File: config.mk
export PLATFORM = asap7
export DESIGN_NAME = adn_seq_display
export DESIGN_NICKNAME = d
export VERILOG_FILES = /design/src/rtl/adn_seq_display.sv
export SDC_FILE = /design/constraint.sdc
export NUM_CORES = 1
export LEC_CHECK = 0
export ABC_AREA = 1
export BUFFER_PORTS_ARGS = -buffer_cell BUFx2_ASAP7_75t_R
export CAP_MARGIN = 40
export CORE_ASPECT_RATIO = 1.25
export CORE_MARGIN = 0.75
export CORE_UTILIZATION = 30
export CORNER = BC
export CTS_CLUSTER_DIAMETER = 8
export DETAILED_ROUTE_END_ITERATION = 10
export SETUP_SLACK_MARGIN = 40.0
export SLEW_MARGIN = 20
export SYNTH_ARGS = -nofsm -noshare
export SYNTH_HDL_FRONTEND = slang
export SYNTH_SLANG_ARGS = --single-unit
File: constraint.sdc
# times in ps, capacitances in fF
create_clock -name clk -period 250 [get_ports clk]
set_input_delay 37.5 -clock clk [delete_from_list [all_inputs] [get_ports clk]]
set_output_delay 37.5 -clock clk [all_outputs]
set_load 5 [all_outputs]
File: src/rtl/adn_seq_display.sv
// ---------------------------------------------------------------------------
// adn_seq_display
//   Scrolling nucleotide display driver for a bank of 7-segment digits.
//   Nucleotide codes arrive over a valid/ready handshake, wait in a small
//   FIFO, and are shifted one per scroll step into an N-digit window.
//   Each window digit is decoded to an active-low segment pattern.
//
//   Handshake: a code is transferred on a rising clk edge where
//   in_valid && in_ready (and clear is low); in_data is ignored otherwise.
//   in_ready is high whenever the FIFO is not full and does not depend on
//   in_valid.
//
//   Optional feature macro: ADN_SEQ_BLINK_N_EN
//     When defined, a blink phase toggles on every scroll tick and valid
//     digits holding N (3'b111) are blanked while the phase is 1.
//
// Parameters
//   NUM_DIGITS  digits in the display window (1..16)
//   FIFO_DEPTH  input buffer entries (power of two, >= 2)
//   SCROLL_DIV  clock cycles per scroll step (>= 2)
//
// Ports
//   clk         system clock, rising edge
//   rst_n       asynchronous active-low reset
//   clear       synchronous flush of FIFO, window, scroll counter, shown_cnt
//   freeze      holds scroll counter and window; FIFO still accepts input
//   in_valid    in_data is valid
//   in_data     nucleotide code: A=001 G=010 T=011 C=100 N=111
//   in_ready    FIFO not full
//   hex         active-low segments, hex[6:0] is digit 0 (newest)
//   fifo_count  entries currently buffered
//   shown_cnt   codes shifted into the window (wraps)
// ---------------------------------------------------------------------------
module adn_seq_display #(
  parameter int NUM_DIGITS = 8,
  parameter int FIFO_DEPTH = 16,
  parameter int SCROLL_DIV = 25000000
) (
  input  logic                          clk,
  input  logic                          rst_n,
  input  logic                          clear,
  input  logic                          freeze,
  input  logic                          in_valid,
  input  logic [2:0]                    in_data,
  output logic                          in_ready,
  output logic [7*NUM_DIGITS-1:0]       hex,
  output logic [$clog2(FIFO_DEPTH):0]   fifo_count,
  output logic [15:0]                   shown_cnt
);

  localparam int AW = $clog2(FIFO_DEPTH);
  localparam int CW = $clog2(SCROLL_DIV);
  localparam logic [CW-1:0] CNT_LAST = CW'(SCROLL_DIV - 1);
  localparam logic [AW:0]   FULL_CNT = (AW+1)'(FIFO_DEPTH);

  // ---------------- scroll counter ----------------
  logic [CW-1:0] scroll_cnt;
  logic          tick;

  assign tick = !freeze && (scroll_cnt == CNT_LAST);

  always_ff @(posedge clk or negedge rst_n) begin
    if (!rst_n) begin
      scroll_cnt <= '0;
    end else if (clear) begin
      scroll_cnt <= '0;
    end else if (!freeze) begin
      scroll_cnt <= tick ? '0 : scroll_cnt + 1'b1;
    end
  end

  // ---------------- input FIFO ----------------
  logic [2:0]    mem [FIFO_DEPTH];
  logic [AW-1:0] wr_ptr;
  logic [AW-1:0] rd_ptr;
  logic          push;
  logic          pop;

  assign in_ready = (fifo_count != FULL_CNT);
  // clear wins over everything; pop decision uses the pre-edge count, so a
  // code pushed in the tick cycle cannot be popped by that same tick.
  assign push = in_valid && in_ready && !clear;
  assign pop  = tick && (fifo_count != '0) && !clear;

  always_ff @(posedge clk) begin
    if (push) mem[wr_ptr] <= in_data;
  end

  always_ff @(posedge clk or negedge rst_n) begin
    if (!rst_n) begin
      wr_ptr     <= '0;
      rd_ptr     <= '0;
      fifo_count <= '0;
    end else if (clear) begin
      wr_ptr     <= '0;
      rd_ptr     <= '0;
      fifo_count <= '0;
    end else begin
      if (push) wr_ptr <= wr_ptr + 1'b1;
      if (pop)  rd_ptr <= rd_ptr + 1'b1;
      case ({push, pop})
        2'b10:   fifo_count <= fifo_count + 1'b1;
        2'b01:   fifo_count <= fifo_count - 1'b1;
        default: fifo_count <= fifo_count;
      endcase
    end
  end

  // ---------------- display window ----------------
  logic [NUM_DIGITS-1:0][2:0] dig_code;
  logic [NUM_DIGITS-1:0]      dig_valid;

  always_ff @(posedge clk or negedge rst_n) begin
    if (!rst_n) begin
      dig_code  <= '0;
      dig_valid <= '0;
      shown_cnt <= '0;
    end else if (clear) begin
      dig_code  <= '0;
      dig_valid <= '0;
      shown_cnt <= '0;
    end else if (pop) begin
      for (int k = NUM_DIGITS - 1; k >= 1; k--) begin
        dig_code[k]  <= dig_code[k-1];
        dig_valid[k] <= dig_valid[k-1];
      end
      dig_code[0]  <= mem[rd_ptr];
      dig_valid[0] <= 1'b1;
      shown_cnt    <= shown_cnt + 16'd1;
    end
  end

`ifdef ADN_SEQ_BLINK_N_EN
  // Blink phase advances on every tick, even when nothing is popped.
  logic blink_phase;

  always_ff @(posedge clk or negedge rst_n) begin
    if (!rst_n) begin
      blink_phase <= 1'b0;
    end else if (clear) begin
      blink_phase <= 1'b0;
    end else if (tick) begin
      blink_phase <= !blink_phase;
    end
  end
`endif

  // ---------------- segment decode ----------------
  function automatic logic [6:0] seg_of(input logic [2:0] c);
    case (c)
      3'b001:  seg_of = 7'b0001000;  // A
      3'b010:  seg_of = 7'b1000010;  // G
      3'b011:  seg_of = 7'b1001110;  // T
      3'b100:  seg_of = 7'b1000110;  // C
      3'b111:  seg_of = 7'b1001000;  // N
      // Undefined codes expose their raw bits on three segments.
      default: seg_of = {c[2], 1'b1, 1'b1, c[1], 1'b1, 1'b1, c[0]};
    endcase
  endfunction

  always_comb begin
    hex = '1;
    for (int k = 0; k < NUM_DIGITS; k++) begin
      if (dig_valid[k]) begin
`ifdef ADN_SEQ_BLINK_N_EN
        if (!(blink_phase && dig_code[k] == 3'b111)) begin
          hex[7*k +: 7] = seg_of(dig_code[k]);
        end
`else
        hex[7*k +: 7] = seg_of(dig_code[k]);
`endif
      end
    end
  end

endmodule

==> results of run 1 <==
state kept, by name (all words and copies together), names as in the netlist:
register / count
wr_ptr: 4
shown_cnt: 16
mem: 48
dig_code: 24
fifo_count: 5
dig_valid: 8
scroll_cnt: 25
rd_ptr: 4
worst max-delay path, delay by kind of cell (launching register included):
family          cells  cell delay, ps
compound gates      3              53
buf+inv             4              52
flops               1              46
simple gates        1               7
path summary, 6_finish.rpt:
path,to,from
setup / recovery,hex[43],dig_code[20]
hold reg to reg,shown_cnt[2],shown_cnt[2]
max in group asynchronous,shown_cnt[4],rst_n
hold / removal,mem[0][2],in_data[2]
min in group asynchronous,shown_cnt[11],rst_n
setup reg to reg,fifo_count[4],scroll_cnt[0]
power by group:
part	internal [mW]	leakage [nW]	switching (mW)	total (mW)
clock	0.745	6.91	0.404	1.15
sequential	0.631	15.8	0.0180	0.649
combinational	0.128	91.5	0.176	0.304
logic make-up (layout without fill, tap and decap cells):
family	Yosys count	after routing	synth area share (%)
AND/OR/NAND/NOR	307	308	25.77
AO/OA/AOI/OAI	264	264	24.54
buffers and inverters	184	457	8.065
flip-flops	134	134	40.40
XOR/XNOR	6	6	0.8343
adder cells (fa/ha/maj)	2	2	0.3539
other	1	86	0.03792
through the flow:
stage          instances  util (%)
6_report            1417     42.45
2_1_floorplan        983         -
4_1_cts             1375     41.01
5_1_grt             1417     42.45
3_5_place_dp        1253     35.46
3_3_place_gp        1253     35.46
layout by cell type, fill, tap and decap left out, types with 35 or more instances in the layout:
master and n:
NAND2x2 35, NAND2x1 54, TIEHIx1 86, OA21x2 43
BUFx6f 60, AO21x1 115, DFFASRHQNx1 86, BUFx3 175
DFFHQNx1 48, NOR2x1 84, INVx1 118
cells in the mapped netlist (all sizes together) (2+ instances only):
master / number / area (um2)
OA211: 3 / 0.3499
NAND3: 14 / 2.377
XNOR2: 2 / 0.3208
BUF: 34 / 2.639
DFFHQN: 48 / 14.00
AOI221: 8 / 1.633
AO21: 117 / 10.24
OR3: 10 / 0.8748
OAI21: 28 / 3.266
OAI22: 6 / 0.8748
AND4: 5 / 0.5103
NAND2: 89 / 8.369
AOI211: 2 / 0.3499
FA: 2 / 0.4082
AOI21: 16 / 1.866
NOR2: 105 / 9.652
AND3: 40 / 3.543
OA21: 43 / 4.389
NOR3: 5 / 0.9331
AND2: 27 / 2.362
OR2: 8 / 0.6998
AO22: 32 / 4.199
OR4: 4 / 0.4082
AOI22: 2 / 0.2916
DFFASRHQN: 86 / 32.60
XOR2: 4 / 0.6415
INV: 150 / 6.663
AO32: 6 / 0.6998
layout make-up:
class,count,area share (%)
Sequential cell,134,29.05
Multi-Input combinational cell,580,39.63
Timing Repair inverter,6,0.3999
Clock buffer,22,3.917
Clock inverter,10,0.6635
Inverter,150,4.499
Tie cell,86,2.345
Tap cell,160,2.908
Timing Repair Buffer,269,16.60
metal layers:
metal | vias up | share of wire [%] | track usage (%)
M1 | 3546 | - | -
M2 | 4951 | 37 | 15.36
M3 | 330 | 54 | 15.95
M4 | 56 | 6.5 | 1.851
M5 | 0 | 2.6 | 2.233
M6 | 0 | 0 | 0
M7 | - | 0 | 0
timing repair:
item | in CTS | in global routing
pin swaps | 78 | 67
cloned | 9 | 2
setup buffers | 77 | 40
resized for setup | 209 | 44
hold buffers | 4 | 0
endpoints found under the setup margin | 164 | 180
endpoints found under the hold margin | 22 | 0
==> metrics.csv, run 1 <==
stage,metric,value,unit
outcome,status,"complete, but fails checks",
outcome,violations,negative setup slack,
sta,setup_ws,-16.22,ps
synth,ys_types,39,
power,ir_drop,0.007215,V
run,drv_cap,0,
die,die_h,23.42,um
global_routing,grt_overflow,0,
sta,fin_crit_sh,106.5,%
die,core_area,377.9,um2
setup_path,worstPathMaxFanout,3,
sta,final.min_clock_period,266.2,ps
place,place.gp.congestion,0.5515,
setup_path,ff2ff_setup_slack,0.5,ps
synth,yosys_warnings,1,
drt,ant_nets,0,
sta,rsz0062_at_grt,true,
final_layout,fin_area,160.4,um2
synth,synth_seq_area_share,40.40,%
setup_path,worst-r2r-cell-count,14,
die,boundaryPins,86,
drt,wl_m2,985,um
clock_network,cts_buffer_depth,2,
die,initial_core_util,30.52,%
clock_network,clk_latency,69,ps
synth,syn_area,115.3,um2
drt,m3_length,1429,um
drt,drt_iter0_drc,140,
sta,fin_skew,15.94,ps
setup_path,cp_data_required_time,213,ps
global_routing,grt_pass1_wl,4182,um
sta,setup_tns,-91.83,ps
setup_path,crit_arrival,229,ps
final_layout,area_growth,39.09,%
drt,remaining_drc_errors,0,
drt,first_pass_iters,4,
place,place_ws,-0.6488,ps
setup_path,crit_path_end_kind,output port,
clock_network,cts-root-buf,BUFx8,
final_layout,multi_input_area,63.57,um2
power,p_per_area,13100,nW/um2
die,rows,80,
sta,setup_viol,10,
drt,drt-total-wl,2658,um
drt,wl_m4,172,um
global_routing,grt_pass1_vias,8419,
synth,ys.flop_type,DFFASRHQNx1,
sta,maxSlewHeadroom,68.86,%
worst_hold_path,hold_depth,2,
setup_path,path_cells,INVx2 > BUFx3 > AO21x1 > AO21x2 > NOR2x1 > INVx1 > AO21x1 > BUFx3,
power,p_leak,114.2,nW
die,die_area,445.9,um2
setup_path,slowest_delay,46,ps
clock_network,numCtsBuffers,17,
synth,syn_avg_cell_area,0.1284,um2
clock_network,cts_max_level,4,
sta,hold_viol,0,
setup_path,critPathKind,reg2out,
sta,worst_slew_pin_slew,99.66,ps
final_layout,antenna-diode-count,0,
clock_network,cts.sinks,134,
drt,wire_per_inst,1.876,um
sta,drv_slew,0,
setup_path,slowest_stage,DFFASRHQNx1,
die,die_w,19.04,um
drt,vias_per_cell,6.269,
place,dp.final_hpwl,1878,um
final_layout,nNetsFinal,1254,
global_routing,grt_usage,7.297,%
clock_network,tritoncts,built,
clock_network,path_clk_slew,10,ps
power,p_total,2.101,mW
final_layout,fill_cells,1814,
synth,ys_seq_elements,134,
place,io_buffer_count,85,
sta,timing.hold.ws,1.179,ps
sta,max_freq,3.756,GHz
final_layout,drive_above_1_share,41.69,%
synth,synth_cells,898,
worst_hold_path,min_path_type,in2reg,
synth,postSynth.asyncResetShare,64.18,%
place,placed_area,134.0,um2
drt,vias,8883,
setup_path,startpoint_type,flop,
final_layout,regArea,46.60,um2
global_routing,grt_max_degree,29,
(Power assumes the default switching activity.)
==> run 2, diff against run 1 <==
--- a/config.mk
+++ b/config.mk
@@ -5,15 +5,14 @@
 export SDC_FILE = /design/constraint.sdc
 export NUM_CORES = 1
 export LEC_CHECK = 0
-export ABC_AREA = 1
 export BUFFER_PORTS_ARGS = -buffer_cell BUFx2_ASAP7_75t_R
 export CAP_MARGIN = 40
 export CORE_ASPECT_RATIO = 1.25
-export CORE_MARGIN = 0.75
 export CORE_UTILIZATION = 30
 export CORNER = BC
 export CTS_CLUSTER_DIAMETER = 8
 export DETAILED_ROUTE_END_ITERATION = 10
+export MAX_ROUTING_LAYER = M5
 export SETUP_SLACK_MARGIN = 40.0
 export SLEW_MARGIN = 20
 export SYNTH_ARGS = -nofsm -noshare
==> metrics.csv, run 2 <==
stage,metric,value,unit,change
drt,vias,8057,,-9.3%
outcome,violations,negative setup slack,,
global_routing,grt_usage,8.125,%,+0.83 points
clock_network,path_clk_slew,13,ps,+2 ps
die,boundaryPins,86,,unchanged
final_layout,largest_registers,"mem x48, scroll_cnt x25, dig_code x24",,
synth,synth_comb_area_leader,simple AND/OR/NAND/NOR gates,,
clock_network,clk_latency,62,ps,-7 ps
final_layout,top_register,mem,,
final_layout,antenna-diode-count,0,,unchanged
final_layout,area_growth,33.52,%,
synth,synth_top_area_cell,DFFASRHQNx1,,
worst_hold_path,hold_depth,2,,unchanged
global_routing,grt_overflow,0,,unchanged
synth,synth_simple_gate_area_share,26.53,%,+0.76 points
setup_path,worst-r2r-cell-count,10,,-4
outcome,status,"complete, but fails checks",,
final_layout,largest_reg_flops,48,,unchanged
synth,synth_cells,819,,-8.8%
clock_network,cts_max_level,4,,unchanged
global_routing,grt_pass1_vias,7484,,-11%
setup_path,worstReg2RegStart,scroll_cnt[21],,
setup_path,path_cells,OR4x1 > OR3x1 > OR5x1 > OR3x2 > FAx1 > INVx1 > FAx1 > OR3x1 > AND4x1 > AO21x1,,
synth,ys.flop_type,DFFASRHQNx1,,
setup_path,cp.buffers_inverters,1,,-3
drt,drt_iter0_drc,100,,-29%
setup_path,rr_endpoint,fifo_count[3],,
setup_path,ff2ff_setup_slack,-36,ps,-36 ps
synth,yosys_warnings,1,,unchanged
die,core_area,358.2,um2,-5.2%
setup_path,crit_path_end_kind,flop,,
synth,ys_types,34,,-13%
setup_path,path_delay_family,simple AND/OR/NAND/NOR gates,,
final_layout,layout_commonest_cell,BUFx3,,
setup_path,worstPathMaxFanout,3,,unchanged
synth,syn_avg_cell_area,0.1337,um2,+4.1%
synth,synth_top_cells_by_area,"DFFASRHQNx1 (30%), DFFHQNx1 (13%), OR3x1 (5.8%)",,
clock_network,cts_buffer_depth,2,,unchanged
drt,ant_nets,0,,unchanged
die,die_h,23.36,um,-0.26%
setup_path,slowest_delay,46,ps,about the same
place,place.gp.congestion,0.5961,,+8.1%
sta,drv_slew,0,,unchanged
setup_path,cp_data_required_time,297,ps,+84 ps
clock_network,tritoncts,built,,
setup_path,crit_arrival,332,ps,+104 ps
drt,remaining_drc_errors,0,,unchanged
die,die_area,445.9,um2,about the same
die,rows,78,,-2.5%
sta,final.min_clock_period,285.7,ps,+19.52 ps
setup_path,critPathKind,reg2reg,,
synth,yosys-top-cells-count,"DFFASRHQNx1 (86), INVx1 (85), OR3x1 (72), NAND2x1 (65), BUFx2 (62)",,
clock_network,numCtsBuffers,17,,unchanged
final_layout,multi_input_area,54.68,um2,-14%
final_layout,fill_cells,1694,,-6.6%
power,p_total,1.846,mW,-12%
synth,synth-compound-area-share,17.60,%,-6.9 points
synth,netlist.area_leader.share,29.77,%,+1.5 points
synth,synthXorXnorAreaFrac,4.607,%,+3.8 points
synth,synth_fa_ha_area_share,0.3728,%,+0.019 points
setup_path,startpoint_type,flop,,
drt,wire_per_inst,1.745,um,-7.0%
place,io_buffer_count,85,,unchanged
setup_path,crit_start,scroll_cnt[21],,
synth,postSynth.asyncResetShare,64.18,%,unchanged
sta,worst_slew_pin_slew,81.75,ps,-17.91 ps
power,p_leak,109.3,nW,-4.3%
sta,maxSlewHeadroom,74.45,%,+5.6 points
sta,fin_crit_sh,114.3,%,+7.8 points
run,drv_cap,0,,unchanged
sta,max_freq,3.500,GHz,-6.8%
worst_hold_path,min_path_type,in2reg,,
global_routing,grt_pass1_wl,3623,um,-13%
place,dp.final_hpwl,1541,um,-18%
global_routing,grt_max_degree,47,,+62%
synth,ys_seq_elements,134,,unchanged
sta,fin_skew,4.224,ps,-11.71 ps
sta,setup_viol,7,,-3
power,ir_drop,0.006240,V,-14%
drt,drt-total-wl,2247,um,-15%
setup_path,slowest_stage,DFFASRHQNx1,,
clock_network,cts-root-buf,BUFx4,,
sta,rsz0062_at_grt,true,,
final_layout,drive_above_1_share,40.64,%,-1.1 points
power,p_per_area,12630,nW/um2,-3.6%
synth,synth_seq_area_share,42.55,%,+2.2 points
worst_hold_path,hold_start,in_data[2],,
sta,setup_ws,-35.74,ps,-19.52 ps
drt,first_pass_iters,4,,unchanged
final_layout,most-common-layout-cells,"BUFx3 (175), DFFASRHQNx1 (86), TIEHIx1 (86)",,
clock_network,cts.sinks,134,,unchanged
sta,hold_viol,0,,unchanged
synth,yosysMostFrequentCell,DFFASRHQNx1,,
final_layout,nNetsFinal,1129,,-10%
synth,syn_area,109.5,um2,-5.1%
worst_hold_path,hold_path_end,mem[12][2],,
place,placed_cells,1145,,-8.6%
die,die_w,19.09,um,+0.27%
drt,vias_per_cell,6.255,,-0.21%
final_layout,regArea,46.60,um2,unchanged
die,initial_core_util,30.57,%,+0.049 points
final_layout,fin_cells,1288,,-9.1%
run 2: cell families (layout without fill, tap and decap cells):
logic type / count (synthesis) / in the layout
compound gates: 173 / 173
xor+xnor: 31 / 31
fa+ha+maj: 2 / 2
buf+inv: 154 / 382
flops: 134 / 134
other cells: 1 / 86
simple gates: 324 / 324
run 2: routing by layer:
layer / GRT usage (%) / wire length [um] / part of all wire [%] / vias to the layer above
M1: - / - / - / 3233
M4: 1.816 / 155 / 6.9 / 51
M7: - / 0 / 0 / -
M5: 1.523 / 40 / 1.8 / 0
M3: 13.40 / 1169 / 52 / 309
M6: - / 0 / 0 / 0
M2: 13.48 / 882 / 39 / 4464
run 2: area by class of cell:
| cell class | instances | share of cell area (%) |
|---|---|---|
| Multi-Input combinational cell | 530 | 37.39 |
| Sequential cell | 134 | 31.87 |
| Inverter | 86 | 2.722 |
| Tap cell | 156 | 3.111 |
| Tie cell | 86 | 2.573 |
| Timing Repair Buffer | 264 | 18.34 |
| Clock inverter | 9 | 0.5684 |
| Clock buffer | 23 | 3.430 |
run 2: worst max path at each step:
stage / end / depth (start not counted)
2_1_floorplan: fifo_count[3] / 12
3_3_place_gp: fifo_count[3] / 10
3_5_place_dp: fifo_count[3] / 10
4_1_cts: fifo_count[3] / 10
5_1_grt: fifo_count[3] / 10
6_report: fifo_count[3] / 10
run 2: through the flow:
step           setup TNS (ps)  hold slack (ps)  utilization [%]  area (um2)  setup WS (ps)
2_1_floorplan          -243.5            20.60                -       113.8         -88.15
3_3_place_gp           -144.9            45.09            34.96       125.2         -42.03
3_5_place_dp           -164.4            44.80            34.96       125.2         -43.23
4_1_cts                -110.0            7.623            39.93       143.1         -38.87
5_1_grt                -155.7            7.406            40.82       146.2         -42.81
6_report               -99.46            8.926            40.82       146.2         -35.74
run 2: report_power, final:
part	leakage (nW)	internal (mW)	switching, mW	total [mW]
clock network	5.48	0.592	0.356	0.949
registers	15.1	0.643	0.0341	0.677
logic	88.7	0.109	0.112	0.221
total	109	1.34	0.503	1.85
run 2: worst register-to-register path, delay by kind of cell (launching register included):
kind | cells | stage delay (ps)
DFF | 1 | 46
and+or+nand+nor | 6 | 158
buffers and inverters | 1 | 13
adders and majority gates | 2 | 42
AOI/OAI and AO/OA | 1 | 12
run 2: timing repair:
action / CTS / global route
hold buffers: 6 / 0
gates resized for setup: 141 / 33
hold endpoints to repair: 21 / 0
endpoints found under the setup margin: 136 / 145
setup buffers: 78 / 23
cloned: 3 / 1
pin swaps: 84 / 50
